$ cat src/rtl/wb_host_master_pkg.sv
// Shared definitions for the host-side Wishbone master: FSM encoding,
// the abort read value and the register offsets that bring-up code pokes.
package wb_host_master_pkg;

   typedef enum logic [1:0] {
      ST_IDLE = 2'd0,
      ST_BUS  = 2'd1,
      ST_RESP = 2'd2
   } wb_state_e;

   localparam logic [31:0] BAD_FAB_AC            = 32'hBADFABAC;
   localparam logic [31:0] DEF_TIMEOUT_RD_VALUE  = BAD_FAB_AC;

   // Word offsets seen by the slave decoder on WBs_ADR[ADDRWIDTH_FAB_REG+1:2]
   localparam int          ADDRWIDTH_FAB_REG     = 7;
   localparam logic [6:0]  REG_ID                = 7'h00;
   localparam logic [6:0]  REG_MULT1_A           = 7'h04;
   localparam logic [6:0]  REG_QL_REV            = 7'h7F;

endpackage

$ cat src/rtl/wb_host_master_ack_timer.sv
// Loadable up-counter that flags when the ACK wait has reached its last cycle.
module wb_ack_timer #(
   parameter int               WIDTH    = 8,
   parameter logic [WIDTH-1:0] TC_VALUE = 8'd254
) (
   input  logic clk,
   input  logic rst,
   input  logic load,
   input  logic en,
   output logic tc
);

   logic [WIDTH-1:0] cnt_q;

   always_ff @(posedge clk) begin
      if (rst) begin
         cnt_q <= '0;
      end else if (load) begin
         cnt_q <= '0;
      end else if (en) begin
         cnt_q <= cnt_q + 1'b1;
      end
   end

   assign tc = (cnt_q == TC_VALUE);

endmodule

$ cat src/rtl/wb_host_master.sv
// Single-outstanding Wishbone master: turns a valid/ready command stream into
// one bus cycle at a time and reports data or an error on a response stream.
module wb_host_master
   import wb_host_master_pkg::*;
#(
   parameter int                   ADDRWIDTH          = 17,
   parameter int                   DATAWIDTH          = 32,
   parameter int                   TIMEOUT_CNTR_WIDTH = 8,
   parameter int                   TIMEOUT_CYCLES     = 255,
   parameter logic [DATAWIDTH-1:0] TIMEOUT_RD_VALUE   = DATAWIDTH'(DEF_TIMEOUT_RD_VALUE)
) (
   input  logic                 WB_CLK,
   input  logic                 WB_RST,
   input  logic                 cmd_valid_i,
   output logic                 cmd_ready_o,
   input  logic                 cmd_we_i,
   input  logic [ADDRWIDTH-1:0] cmd_adr_i,
   input  logic [3:0]           cmd_byte_stb_i,
   input  logic [DATAWIDTH-1:0] cmd_wr_dat_i,
   output logic                 rsp_valid_o,
   input  logic                 rsp_ready_i,
   output logic [DATAWIDTH-1:0] rsp_rd_dat_o,
   output logic                 rsp_err_o,
   output logic [ADDRWIDTH-1:0] WBs_ADR,
   output logic                 WBs_CYC,
   output logic                 WBs_STB,
   output logic                 WBs_WE,
   output logic                 WBs_RD,
   output logic [3:0]           WBs_BYTE_STB,
   output logic [DATAWIDTH-1:0] WBs_WR_DAT,
   input  logic [DATAWIDTH-1:0] WBs_RD_DAT,
   input  logic                 WBs_ACK,
   output logic                 busy_o
);

   wb_state_e              state_q, state_d;
   logic                   cmd_ready_q, cmd_ready_d;
   logic [ADDRWIDTH-1:0]   adr_q, adr_d;
   logic                   cyc_q, cyc_d, stb_q, stb_d, we_q, we_d, rd_q, rd_d;
   logic [3:0]             bstb_q, bstb_d;
   logic [DATAWIDTH-1:0]   wdat_q, wdat_d;
   logic                   rsp_valid_q, rsp_valid_d, rsp_err_q, rsp_err_d;
   logic [DATAWIDTH-1:0]   rsp_dat_q, rsp_dat_d;
   logic                   busy_q;
   logic                   timer_load, timer_tc;

   wb_ack_timer #(
      .WIDTH    (TIMEOUT_CNTR_WIDTH),
      .TC_VALUE (TIMEOUT_CNTR_WIDTH'(TIMEOUT_CYCLES - 1))
   ) u_ack_timer (
      .clk  (WB_CLK),
      .rst  (WB_RST),
      .load (timer_load),
      .en   (state_q == ST_BUS),
      .tc   (timer_tc)
   );

   always_ff @(posedge WB_CLK) begin
      if (WB_RST) begin
         state_q     <= ST_IDLE;
         cmd_ready_q <= 1'b0;
         adr_q       <= '0;
         cyc_q       <= 1'b0;
         stb_q       <= 1'b0;
         we_q        <= 1'b0;
         rd_q        <= 1'b0;
         bstb_q      <= '0;
         wdat_q      <= '0;
         rsp_valid_q <= 1'b0;
         rsp_err_q   <= 1'b0;
         rsp_dat_q   <= '0;
         busy_q      <= 1'b0;
      end else begin
         state_q     <= state_d;
         cmd_ready_q <= cmd_ready_d;
         adr_q       <= adr_d;
         cyc_q       <= cyc_d;
         stb_q       <= stb_d;
         we_q        <= we_d;
         rd_q        <= rd_d;
         bstb_q      <= bstb_d;
         wdat_q      <= wdat_d;
         rsp_valid_q <= rsp_valid_d;
         rsp_err_q   <= rsp_err_d;
         rsp_dat_q   <= rsp_dat_d;
         busy_q      <= (state_d != ST_IDLE);
      end
   end

   always_comb begin
      state_d     = state_q;
      cmd_ready_d = 1'b0;
      adr_d       = adr_q;
      cyc_d       = cyc_q;
      stb_d       = stb_q;
      we_d        = we_q;
      rd_d        = rd_q;
      bstb_d      = bstb_q;
      wdat_d      = wdat_q;
      rsp_valid_d = rsp_valid_q;
      rsp_err_d   = rsp_err_q;
      rsp_dat_d   = rsp_dat_q;
      timer_load  = 1'b0;

      unique case (state_q)
         ST_IDLE: begin
            cmd_ready_d = 1'b1;
            // cmd_ready_q gates acceptance so nothing is taken in the first cycle out of reset
            if (cmd_valid_i && cmd_ready_q) begin
               cmd_ready_d = 1'b0;
               timer_load  = 1'b1;
               if (cmd_we_i && (cmd_byte_stb_i == 4'h0)) begin
                  state_d     = ST_RESP;
                  rsp_valid_d = 1'b1;
                  rsp_err_d   = 1'b1;
                  rsp_dat_d   = '0;
               end else begin
                  state_d = ST_BUS;
                  cyc_d   = 1'b1;
                  stb_d   = 1'b1;
                  adr_d   = cmd_adr_i;
                  we_d    = cmd_we_i;
                  rd_d    = ~cmd_we_i;
                  bstb_d  = cmd_we_i ? cmd_byte_stb_i : 4'hF;
                  wdat_d  = cmd_we_i ? cmd_wr_dat_i : '0;
               end
            end
         end
         ST_BUS: begin
            // ACK takes priority over a timeout landing in the same cycle
            if (WBs_ACK || timer_tc) begin
               state_d     = ST_RESP;
               cyc_d       = 1'b0;
               stb_d       = 1'b0;
               we_d        = 1'b0;
               rd_d        = 1'b0;
               bstb_d      = 4'h0;
               rsp_valid_d = 1'b1;
               timer_load  = 1'b1;
               if (WBs_ACK) begin
                  rsp_err_d = 1'b0;
                  rsp_dat_d = we_q ? '0 : WBs_RD_DAT;
               end else begin
                  rsp_err_d = 1'b1;
                  rsp_dat_d = TIMEOUT_RD_VALUE;
               end
            end
         end
         ST_RESP: begin
            if (rsp_ready_i) begin
               state_d     = ST_IDLE;
               rsp_valid_d = 1'b0;
               cmd_ready_d = 1'b1;
            end
         end
         default: state_d = ST_IDLE;
      endcase
   end

   assign cmd_ready_o  = cmd_ready_q;
   assign WBs_ADR      = adr_q;
   assign WBs_CYC      = cyc_q;
   assign WBs_STB      = stb_q;
   assign WBs_WE       = we_q;
   assign WBs_RD       = rd_q;
   assign WBs_BYTE_STB = bstb_q;
   assign WBs_WR_DAT   = wdat_q;
   assign rsp_valid_o  = rsp_valid_q;
   assign rsp_err_o    = rsp_err_q;
   assign rsp_rd_dat_o = rsp_dat_q;
   assign busy_o       = busy_q;

endmodule

$ cat config.mk
export PLATFORM = asap7
export DESIGN_NAME = wb_host_master
export DESIGN_NICKNAME = d
export VERILOG_FILES = /design/src/rtl/wb_host_master_pkg.sv /design/src/rtl/wb_host_master_ack_timer.sv /design/src/rtl/wb_host_master.sv
export SDC_FILE = /design/constraint.sdc
export NUM_CORES = 1
export LEC_CHECK = 0
export BUFFER_PORTS_ARGS = -buffer_cell BUFx2_ASAP7_75t_R
export CAP_MARGIN = 25
export CORE_ASPECT_RATIO = 0.75
export CORE_MARGIN = 0.5
export CORE_UTILIZATION = 55
export CORNER = BC
export DETAILED_ROUTE_END_ITERATION = 10
export GPL_ROUTABILITY_DRIVEN = 0
export PLACE_DENSITY = 0.93
export SETUP_SLACK_MARGIN = 50.0
export SLEW_MARGIN = 20
export SYNTH_ARGS = -nofsm -noshare
export SYNTH_HDL_FRONTEND = slang
export SYNTH_SLANG_ARGS = --single-unit
export TNS_END_PERCENT = 1
$ cat constraint.sdc
# times in ps, capacitances in fF
create_clock -name WB_CLK -period 480 [get_ports WB_CLK]
set_clock_uncertainty 15 [all_clocks]
set_input_delay 24 -clock WB_CLK [delete_from_list [all_inputs] [get_ports WB_CLK]]
set_output_delay 24 -clock WB_CLK [all_outputs]
set_load 10 [all_outputs]
==> key figures, run 1 <==
Power and ir drop
  – Lkg Pwr: approximately 60 nW
  – P per Cell Area: 8300 mW/mm2
  – Worst VDD drop: 3310 uV

Floorplanning
  – Die Wd: around 14 um
  – Die ar.: between 100 and 150 um2
  – Core area: 121 um2
  – Boundary Pins: approximately 180
  – Cell Rows: 35
  – Chip height: 10.7 um
  – Starting Density: 56.9%

Synth
  – Compound-cell area share of the yosys netlist: 25.6%
  – Xor-xnor portion of the synthesized cell area: less than 1%
  – Synthesized flop and latch total: 102
  – YS warnings: 1
  – Largest family of logic cells by synthesized area: compound AO/OA/AOI/OAI gates
  – Adder and majority cell fraction of the synthesized area: 0%
  – Distinct cells, synth: 28
  – Cells after Synth: 550
  – Synth Area per Inst: 0.126 um2
  – Register area share after synthesis: 43.0%
  – Simple-Gate Fraction of Synth Area: 18.4%
  – Syn nets: 641
  – Mapped Area: ~69 um2

Clock tree
  – Latest clock arrival within the worst-skew pair: 50 ps
  – CTS clock-pin slew for the worst setup and hold paths: 23 ps
  – Post-CTS Setup Repair Bufs: 0
  – Resize count post-CTS: 0
  – Clock tree sinks: roughly 100
  – Total CTS buffers: 9
  – CTS tree: built
  – H-tree depth: 3
  – Clock Root Buffer: BUFx4
  – Deepest clock path buffer count: 2
  – Post-CTS Hold Buffers: 156

Route
  – 1st-iter DRT viols: 210
  – Drt total wl: 1850 um
  – Pre-Repair DR Iteration Count: 6
  – Average wire per standard cell: 1.96 um
  – Routed wl M4: 242 um
  – Post-route antenna net violation count: 0
  – Vias per Instance: 6.87
  – DRC: 0
  – Wl on M2: 565 um
  – Routed via count: 6473
  – DR WL M3: 948 um

Setup path
  – Worst setup EP type: flop
  – CP Launch Type: primary input
  – Worst Setup Path Type: in -> reg
  – Buf+Inv Stages, Crit Path: 2
  – CP arrival: 341 ps
  – Worst Setup SP: cmd_we_i
  – Critical path's top delay family: simple AND/OR/NAND/NOR gates
  – Worst reg2reg path startpoint: state_q[0]$_SDFF_PP0_
  – Crit Path Max Fanout: 34
  – CP Data Required Time: 508 ps
  – Crit-path cells: BUFx2, INVx3, OR5x1, AO211x2, NOR2x1, AOI211x1
  – CP max-delay cell: OR5x1
  – CP peak stage delay: 76 ps

GRT
  – Vias in the first global route: 6202
  – GR Util All Layers: between 10% and 20%
  – M2 Use GR: around 30%
  – GR Util M4: under 10%
  – M3 usage: 31.8%
  – Total grt overflow: 0
  – First-pass GRT wire length: ~2800 um
  – Most congested layer reported by global routing: M3
  – Largest net degree at the start of global routing: 66

Worst hold path
  – Min-delay worst type: in -> reg
  – Hold Startpoint: WBs_RD_DAT[17]

Timing
  – FMAX: 3.19 GHz
  – Measured slew at the worst slew-check pin: 189 ps
  – Worst slew margin: 41.0%
  – Final setup viols: 0
  – Final Max Slew Viols: 0
  – Final hold violations: 0
  – Hold slack: roughly 0.19 ps
  – Final min period: 314 ps
  – Fin crit share: 65.4%
  – RSZ-0062 raised after global routing: false
  – Setup TNS: 0 ps

Status
  – Outcome: finished clean

Finish
  – Final net count: 958
  – N_diodes: 0
  – Area growth from synthesis to layout: 38.9%
  – Share of cells above drive strength 1: 56.5%
  – Post-route cell area: between 90 and 100 um2
  – Post-route core utilization: roughly four fifths
  – Fill cell count: 431

Place
  – DP Wirelength: 1030 um
  – Placed cell area: 80.9 um2
  – Port bufs: 183

Run
  – Max-Cap Viols: 0
## placed cells by master (no fill, tap or decap), types with 3 or more instances in the layout
master    instances
BUFx3             3
NOR2x1            8
INVx1            99
BUFx24            3
OA21x2           60
AND2x2           38
OR4x1            14
AND3x1           38
BUFx4             9
AO21x1           39
XOR2x2            3
OA211x2          18
AO32x1           12
INVx3             3
DFFHQNx1        102
OR5x1             3
NAND2x1          31
AOI211x1         23
BUFx2           351
## routing by layer
layer | vias up | part of all wire, %
M7 | - | 0
M6 | 0 | 0
M5 | 0 | 5.1
M4 | 128 | 13
M3 | 642 | 51
M2 | 3254 | 31
M1 | 2449 | -
## worst reg2reg max path: stages (launching register included)
cell	delay [ps]
DFFHQNx1	59
INVx1	20
NAND2x1	62
NOR3x1	32
BUFx3	34
OR2x2	34
AO32x1	30
BUFx2	15
## report_power, final
part	switching, mW	total, mW	internal (mW)
logic	0.111	0.194	0.0830
registers	0.00869	0.349	0.340
clock network	0.117	0.255	0.138
total	0.236	0.797	0.561
## cell usage after synthesis
| cell type | number | area (um2) |
|---|---|---|
| OR5x1 | 3 | 0.350 |
| OAI21x1 | 2 | 0.233 |
| AOI221x1 | 1 | 0.204 |
| BUFx2 | 35 | 2.55 |
| BUFx3 | 9 | 0.787 |
| NOR3x1 | 2 | 0.321 |
| AND4x1 | 2 | 0.204 |
| AND2x2 | 38 | 3.32 |
| AOI211x1 | 23 | 4.02 |
| AO211x2 | 1 | 0.233 |
| OR2x2 | 1 | 0.0875 |
| AO32x1 | 12 | 1.40 |
| OR4x1 | 14 | 1.43 |
| AND3x1 | 38 | 3.32 |
| DFFHQNx1 | 102 | 29.7 |
| OA211x2 | 18 | 2.10 |
| XNOR2x2 | 1 | 0.160 |
| OA21x2 | 60 | 6.12 |
| AO21x1 | 39 | 3.41 |
| BUFx6f | 2 | 0.292 |
| AND5x1 | 1 | 0.117 |
| BUFx4f | 2 | 0.233 |
| OR3x1 | 2 | 0.175 |
| NAND2x1 | 31 | 2.71 |
| INVx1 | 99 | 4.33 |
| INVx3 | 1 | 0.0729 |
| XOR2x2 | 3 | 0.481 |
| NOR2x1 | 8 | 0.700 |
## sequential cells by signal, summed over array words and instances, names as in the netlist
name,cells
WBs_ADR,17
WBs_BYTE_STB,4
WBs_RD,1
WBs_STB,1
WBs_WE,1
WBs_WR_DAT,32
busy_o,1
cmd_ready_o,1
rsp_err_o,1
rsp_rd_dat_o,32
rsp_valid_o,1
state_q,2
u_ack_timer.cnt_q,8
## path summary, 6_finish.rpt
| kind | endpoint | slack [ps] | cells after the start |
|---|---|---|---|
| max | rsp_rd_dat_o[5]$_SDFFE_PP0P_ | 166 | 6 |
| min | rsp_rd_dat_o[17]$_SDFFE_PP0P_ | 0.2 | 5 |
| max reg2reg | rsp_rd_dat_o[14]$_SDFFE_PP0P_ | 178 | 7 |
| min reg2reg | rsp_err_o$_SDFFE_PP0P_ | 26 | 1 |
## metrics by stage
stage	power (mW)	setup slack, ps	std cells
6_report	0.797	166	942
5_1_grt	0.811	164	942
4_1_cts	0.789	182	930
3_5_place_dp	0.522	128	758
3_3_place_gp	0.520	137	758
2_1_floorplan	0.488	253	550
## kinds of logic (layout without fill, tap and decap cells)
group	after synthesis	count (layout)
AOI/OAI and AO/OA	156	156
xor gates and xnor gates	4	4
buffers and inverters	148	470
DFF	102	102
and+or+nand+nor	140	140
## final cells by class
cell class,count,area [um2],share of cell area (%)
Clock buffer,13,2.35,2.45
Inverter,100,4.40,4.59
Clock inverter,3,0.496,0.516
Multi-Input combinational cell,300,31.1,32.4
Sequential cell,102,29.7,31.0
Tap cell,70,2.04,2.13
Timing Repair Buffer,354,25.9,26.9
Note: power is estimated with default switching activity, not from simulation.
==> run 2: changes to the inputs <==
--- a/config.mk
+++ b/config.mk
@@ -5,15 +5,16 @@
 export SDC_FILE = /design/constraint.sdc
 export NUM_CORES = 1
 export LEC_CHECK = 0
+export ABC_AREA = 1
 export BUFFER_PORTS_ARGS = -buffer_cell BUFx2_ASAP7_75t_R
 export CAP_MARGIN = 25
 export CORE_ASPECT_RATIO = 0.75
 export CORE_MARGIN = 0.5
-export CORE_UTILIZATION = 55
+export CORE_UTILIZATION = 48
 export CORNER = BC
 export DETAILED_ROUTE_END_ITERATION = 10
 export GPL_ROUTABILITY_DRIVEN = 0
-export PLACE_DENSITY = 0.93
+export PLACE_DENSITY = 0.86
 export SETUP_SLACK_MARGIN = 50.0
 export SLEW_MARGIN = 20
 export SYNTH_ARGS = -nofsm -noshare
==> constraint.sdc (replaced) <==
# times in ps, capacitances in fF
create_clock -name WB_CLK -period 270 [get_ports WB_CLK]
set_clock_uncertainty 15 [all_clocks]
set_input_delay 13.5 -clock WB_CLK [delete_from_list [all_inputs] [get_ports WB_CLK]]
set_output_delay 13.5 -clock WB_CLK [all_outputs]
set_load 10 [all_outputs]
==> run 2 against run 1 <==
Synthesized area up 11%. Wire length up 5.3%. Combinational power rose to 2.6 times the previous value. Design area up 15%. Highest routed layer unchanged. Final cell count up 18%. Largest cell class unchanged. Critical path type is now reg -> reg.
==> key figures, run 2 <==
Synth
  – Distinct cells, synth: 27 (was 28)
  – Synth top cells by count: 108 x INVx1, 102 x DFFHQNx1, 72 x NAND2x1 (was 102 x DFFHQNx1, 99 x INVx1, 60 x OA21x2)
  – Yosys top cell area share: 38.7% (was 43.0%)
  – Simple-Gate Fraction of Synth Area: 24.3% (was 18.4%)
  – Synthesized flop and latch total: 102 (unchanged)
  – Synth Area per Inst: 0.124 um2 (was 0.126 um2)
  – Mapped Area: 77.0 um2 (was 69.1 um2)
  – Xor-xnor portion of the synthesized cell area: 1.25% (was 0.928%)
  – Area leader, netlist: DFFHQNx1 (unchanged)
  – Largest family of logic cells by synthesized area: simple AND/OR/NAND/NOR gates (was compound AO/OA/AOI/OAI gates)
  – Top_reg_cell synth: DFFHQNx1 (unchanged)
  – Adder and majority cell fraction of the synthesized area: 0% (unchanged)
  – Cells after Synth: 622 (was 550)
  – Ys async rst share: 0% (unchanged)
  – YS warnings: 1 (unchanged)
  – Synth area leaders: DFFHQNx1 39%, NAND2x1 8.2%, AOI21x1 6.8%, OAI21x1 6.5%, AO21x1 6.4% (was DFFHQNx1 43%, OA21x2 8.9%, INVx1 6.3%, AOI211x1 5.8%, AO21x1 4.9%)
  – Register area share after synthesis: 38.7% (was 43.0%)
  – Top-count cell post-synth: INVx1 (was DFFHQNx1)
  – Syn nets: 713 (was 641)
  – Compound-cell area share of the yosys netlist: 23.5% (was 25.6%)

Clock tree
  – Clock Root Buffer: BUFx4 (unchanged)
  – Total CTS buffers: 9 (unchanged)
  – Latest clock arrival within the worst-skew pair: 51 ps (was 50 ps)
  – CTS clock-pin slew for the worst setup and hold paths: 26 ps (was 23 ps)
  – CTS tree: built (unchanged)
  – Deepest clock path buffer count: 2 (unchanged)
  – H-tree depth: 3 (unchanged)
  – Clock tree sinks: 102 (unchanged)

Power and ir drop
  – Lkg Pwr: 68.7 nW (was 60.5 nW)
  – Tot Pwr: 1.46 mW (was 0.797 mW)
  – P per Cell Area: 13300 mW/mm2 (was 8300 mW/mm2)
  – Worst VDD drop: 6290 uV (was 3310 uV)

Setup path
  – R2R cell count: 6 (was 7)
  – Worst setup EP type: flop (unchanged)
  – CP arrival: 251 ps (was 341 ps)
  – CP max-delay cell: DFFHQNx2 (was OR5x1)
  – Crit-path cells: NAND2x1, NOR2x1, NAND2x2, BUFx6f, OA211x2, BUFx2 (was BUFx2, INVx3, OR5x1, AO211x2, NOR2x1, AOI211x1)
  – CP Data Required Time: 299 ps (was 508 ps)
  – Crit Path Max Fanout: 56 (was 34)
  – Worst reg2reg path startpoint: state_q[1]$_SDFF_PP0_ (was state_q[0]$_SDFF_PP0_)
  – CP peak stage delay: 56 ps (was 76 ps)
  – CP Launch Type: flop (was primary input)
  – Setup slack, reg-to-reg: 48 ps (was 178 ps)
  – Critical R2R Capture: WBs_ADR[9]$_SDFFE_PP0P_ (was rsp_rd_dat_o[14]$_SDFFE_PP0P_)
  – Worst Setup Path Type: reg -> reg (was in -> reg)

GRT
  – GR Util All Layers: 11.5% (was 14.7%)
  – Vias in the first global route: 6131 (was 6202)
  – Total grt overflow: 0 (unchanged)
  – First-pass GRT wire length: 2760 um (was 2820 um)
  – Largest net degree at the start of global routing: 57 (was 66)

Timing
  – Measured slew at the worst slew-check pin: 104 ps (was 189 ps)
  – Setup TNS: 0 ps (unchanged)
  – Worst Slack Setup Final: 48.0 ps (was 166 ps)
  – FMAX: 4.50 GHz
  – Worst slew margin: 67.6% (was 41.0%)
  – Final hold violations: 0 (unchanged)
  – Final Max Slew Viols: 0 (unchanged)
  – RSZ-0062 raised after global routing: true (was false)
  – Final min period: roughly 220 ps
  – Fin crit share: 82.2%
  – Final setup viols: 0 (unchanged)

Route
  – Vias per Instance: 6.19 (was 6.87)
  – Drt total wl: 1950 um (was 1850 um)
  – Post-route antenna net violation count: 0 (unchanged)
  – Average wire per standard cell: 1.75 um (was 1.96 um)
  – DRC: 0 (unchanged)
  – Pre-Repair DR Iteration Count: 3 (was 6)
  – 1st-iter DRT viols: 131 (was 210)
  – Routed via count: 6911 (was 6473)

Finish
  – N_diodes: 0 (unchanged)
  – Final net count: 1122 (was 958)
  – Commonest non-fill, non-tap cell in the layout: BUFx2 (unchanged)
  – Most frequent cells in the layout: 427 x BUFx2, 108 x INVx1, 99 x DFFHQNx1, 72 x NAND2x1, 56 x AO21x1 (was 351 x BUFx2, 102 x DFFHQNx1, 99 x INVx1, 60 x OA21x2, 39 x AO21x1)
  – Share of cells above drive strength 1: 51.4% (was 56.5%)
  – Area growth from synthesis to layout: 43.1% (was 38.9%)
  – Non-Filler Instances: 1116 (was 942)

Floorplanning
  – Chip height: 12.0 um (was 10.7 um)
  – Die ar.: 187 um2 (was 149 um2)
  – Core area: 157 um2 (was 121 um2)
  – Starting Density: 48.9% (was 56.9%)
  – Boundary Pins: 184 (unchanged)
  – Cell Rows: 40 (was 35)
  – Die Wd: 15.6 um (was 13.9 um)

Worst hold path
  – Hold Startpoint: cmd_adr_i[11] (was WBs_RD_DAT[17])
  – Min-delay worst type: in -> reg (unchanged)
  – Worst Hold Path EP: WBs_ADR[11]$_SDFFE_PP0P_ (was rsp_rd_dat_o[17]$_SDFFE_PP0P_)
  – Min-Delay Path Depth: 5 (unchanged)

Run
  – Max-Cap Viols: 0 (unchanged)

Place
  – Post-Place Worst Slack: 47.2 ps (was 128 ps)
  – Port bufs: 183 (unchanged)
  – Placed Cells: 852 (was 758)
  – DP Wirelength: 1090 um (was 1030 um)

Status
  – Outcome: finished clean (unchanged)
run 2: cell count changes after synthesis, moves of 12 or more:
cell,delta
NAND2x1,+41
OAI21x1,+41
AOI211x1,-23
AND2x2,-15
OA21x2,-52
AO32x1,-12
AO21x1,+17
NAND3x1,+24
AOI21x1,+45
run 2: critical path, delay by kind of cell, from the launching register on:
family / cells / cell delay [ps]
DFF: 1 / 56
and+or+nand+nor: 3 / 46
buffers and inverters: 2 / 42
AOI/OAI and AO/OA: 1 / 32
run 2: stage by stage:
stage	instance area (um2)	hold WS (ps)	util, %
6_report	110	0.660	70.0
5_1_grt	110	-1.13	70.0
4_1_cts	105	-24.9	66.5
3_5_place_dp	89.8	17.3	57.0
3_3_place_gp	89.8	16.9	57.0
2_1_floorplan	77.0	3.46	-
run 2: logic make-up (layout without fill, tap and decap cells):
kind of cell,count (synthesis),in the layout
buffers and inverters,160,574
flip-flops,102,102
AND/OR/NAND/NOR,184,184
XOR/XNOR,6,6
AO/OA/AOI/OAI,170,170
run 2: worst max path at each step:
stage	to	startpoint	slack, ps
5_1_grt	WBs_ADR[4]$_SDFFE_PP0P_	state_q[1]$_SDFF_PP0_	45
2_1_floorplan	rsp_rd_dat_o[11]$_SDFFE_PP0P_	cmd_ready_o$_SDFF_PP0_	76
6_report	WBs_ADR[9]$_SDFFE_PP0P_	state_q[1]$_SDFF_PP0_	48
4_1_cts	WBs_WE	WBs_WE$_SDFFE_PP0P_	51
3_3_place_gp	rsp_rd_dat_o[6]$_SDFFE_PP0P_	state_q[1]$_SDFF_PP0_	52
3_5_place_dp	rsp_rd_dat_o[26]$_SDFFE_PP0P_	state_q[1]$_SDFF_PP0_	47
run 2: timing repair:
item / CTS / global route
resized for setup: 2 / 2
hold buffers: 176 / 68
pin swaps: 0 / 0
hold endpoints to repair: 92 / 54
endpoints found under the setup margin: 12 / 72
setup buffers: 0 / 4
run 2: area by class of cell:
type	instances	area, um2
inverters	114	5.15
flip-flops and latches	102	29.8
well taps	80	2.33
repair buffers	444	33.0
clock inverters	6	1.06
clock buffers	10	1.04
fillers	673	47.3
multi-input cells	360	37.8
run 2: power by group:
part           internal (mW)  total [mW]  switching [mW]
clock                  0.110       0.331           0.221
sequential             0.615       0.638          0.0232
combinational          0.199       0.495           0.296
run 2: per-layer routing:
layer	vias to the layer above	global-route usage [%]	wire (um)
M7	-	0	0
M6	0	0	0
M5	0	3.70	97
M4	150	3.71	188
M3	468	24.4	1010
M2	3507	24.2	656
M1	2786	-	-
==> run 3: changes to the inputs <==
==> constraint.sdc (replaced) <==
# times in ps, capacitances in fF
create_clock -name WB_CLK -period 186 [get_ports WB_CLK]
set_clock_uncertainty 15 [all_clocks]
set_input_delay 9.3 -clock WB_CLK [delete_from_list [all_inputs] [get_ports WB_CLK]]
set_output_delay 9.3 -clock WB_CLK [all_outputs]
set_load 10 [all_outputs]
==> run 3 against run 2 <==
The run now ends with negative setup slack unresolved. Utilization up 8.2 points. Sequential share of layout area down 2.9 points. Clock-buffer cell count increased by 2. Die area unchanged. Critical path type unchanged. Highest routed layer unchanged.
==> key figures, run 3 (synthesized netlist as in run 2, its figures left out) <==
GRT
  – GR Util All Layers: 12.8% (was 11.5%)
  – First-pass GRT wire length: 3070 um (was 2760 um)
  – Vias in the first global route: 6668 (was 6131)
  – Total grt overflow: 0 (unchanged)
  – Largest net degree at the start of global routing: 56 (was 57)

Status
  – Outcome: complete, but fails checks (was finished clean)
  – Failing checks: negative setup slack

Clock tree
  – Total CTS buffers: 9 (unchanged)
  – CTS clock-pin slew for the worst setup and hold paths: 24 ps (was 26 ps)
  – Clock Root Buffer: BUFx4 (unchanged)
  – Deepest clock path buffer count: 2 (unchanged)
  – Latest clock arrival within the worst-skew pair: 51 ps (about the same)
  – CTS tree: built (unchanged)
  – H-tree depth: 3 (unchanged)
  – Clock tree sinks: 102 (unchanged)

Floorplanning
  – Die Wd: 15.6 um (unchanged)
  – Chip height: 12.0 um (unchanged)
  – Starting Density: 48.9% (unchanged)
  – Die ar.: 187 um2 (unchanged)
  – Boundary Pins: 184 (unchanged)
  – Cell Rows: 40 (unchanged)
  – Core area: 157 um2 (unchanged)

Finish
  – Post-route cell area: 123 um2 (was 110 um2)
  – Most frequent cells in the layout: 425 x BUFx2, 104 x INVx1, 102 x DFFHQNx1, 74 x BUFx6f, 69 x NAND2x1 (was 427 x BUFx2, 108 x INVx1, 99 x DFFHQNx1, 72 x NAND2x1, 56 x AO21x1)
  – Post-route core utilization: 78.1% (was 70.0%)
  – N_diodes: 0 (unchanged)
  – Area growth from synthesis to layout: 59.8% (was 43.1%)
  – Share of cells above drive strength 1: 55.6% (was 51.4%)
  – Final net count: 1208 (was 1122)
  – Commonest non-fill, non-tap cell in the layout: BUFx2 (unchanged)

Route
  – Drt total wl: 2420 um (was 1950 um)
  – Routed via count: 7713 (was 6911)
  – Average wire per standard cell: 2.02 um (was 1.75 um)
  – Post-route antenna net violation count: 0 (unchanged)
  – Pre-Repair DR Iteration Count: 4 (was 3)
  – DRC: 0 (unchanged)
  – 1st-iter DRT viols: 201 (was 131)
  – Vias per Instance: 6.42 (was 6.19)

Timing
  – Worst slew margin: 69.7% (was 67.6%)
  – Final Max Slew Viols: 0 (unchanged)
  – Final min period: 199 ps (was 222 ps)
  – RSZ-0062 raised after global routing: true (unchanged)
  – Final hold violations: 0 (unchanged)
  – Worst Slack Setup Final: -12.7 ps (was 48.0 ps)
  – Final setup viols: 71 (was 0)
  – FMAX: 5.03 GHz (was 4.50 GHz)
  – Fin crit share: 107% (was 82.2%)
  – Measured slew at the worst slew-check pin: 96.8 ps (was 104 ps)
  – Setup TNS: -424 ps (was 0 ps)

Setup path
  – CP Data Required Time: 217 ps (was 299 ps)
  – Crit Path Max Fanout: 6 (was 56)
  – CP arrival: 229 ps (was 251 ps)
  – Worst Setup Path Type: reg -> reg (unchanged)
  – CP Launch Type: flop (unchanged)
  – Worst setup EP type: flop (unchanged)

Worst hold path
  – Min-delay worst type: in -> reg (unchanged)

Run
  – Max-Cap Viols: 0 (unchanged)

Power and ir drop
  – Tot Pwr: 2.43 mW (was 1.46 mW)
  – Lkg Pwr: 82.9 nW (was 68.7 nW)
  – P per Cell Area: 19700 mW/mm2 (was 13300 mW/mm2)
  – Worst VDD drop: 8660 uV (was 6290 uV)

Place
  – DP Wirelength: 1150 um (was 1090 um)
  – Port bufs: 183 (unchanged)
  – Placed cell area: 93.2 um2 (was 89.8 um2)
==> run 3: layer usage <==
metal	part of all wire [%]	wire, um	global-route usage [%]
M2	31	749	25.2
M3	55	1340	29.0
M4	9.1	221	4.27
M5	4.8	116	3.38
M6	0	0	0
M7	0	0	0
==> run 3: timing repair <==
| action | in CTS | in global routing |
|---|---|---|
| gates resized for setup | 187 | 7 |
| endpoints found under the hold margin | 100 | 62 |
| hold buffers | 182 | 115 |
| setup buffers | 3 | 0 |
| pin swaps | 48 | 12 |
| endpoints found under the setup margin | 195 | 195 |
| gates cloned | 2 | 0 |
==> run 3: through the flow <==
stage                     std cells  setup WS [ps]  hold WS [ps]
after floorplan                 622          -2.80        -0.739
after global placement          884          -2.67          12.4
after detailed placement        884          -3.83          12.4
after CTS                      1087          -7.18         -20.5
after global routing           1202          -17.7        -0.589
final                          1202          -12.7         0.915
==> run 3: worst max-delay path, cell delays in order, from the launching register on <==
cell and delay [ps]:
DFFHQNx1 50, BUFx3 20, AND3x4 22, INVx2 6, OAI21x1 22, BUFx3 27
NOR2x1 11, OA21x2 18
==> run 3: final cells by class <==
class / instances / area [um2]
timing repair buffer: 530 / 44.8
multi-input combinational: 360 / 38.2
fill: 585 / 34.5
sequential: 102 / 29.7
inverter: 114 / 5.26
tap: 80 / 2.33
clock buffer: 12 / 2.03
clock inverter: 4 / 0.671
==> run 3: power breakdown <==
group	leakage (nW)	switching, mW	internal, mW
logic	64.0	0.472	0.386
registers	16.7	0.0339	0.892
clock network	2.21	0.327	0.317
total	82.9	0.833	1.59
==> run 3: path summary, 6_finish.rpt <==
check                           startpoint                           to  slack (ps)  cells past startpoint
setup / recovery     state_q[1]$_SDFF_PP0_         WBs_STB$_SDFFE_PP0P_         -13                      7
hold / removal            cmd_wr_dat_i[25]  WBs_WR_DAT[25]$_SDFFE_PP0P_         0.9                      6
setup reg to reg     state_q[1]$_SDFF_PP0_         WBs_STB$_SDFFE_PP0P_         -13                      7
hold reg to reg   rsp_valid_o$_SDFFE_PP0P_     rsp_valid_o$_SDFFE_PP0P_          22                      1
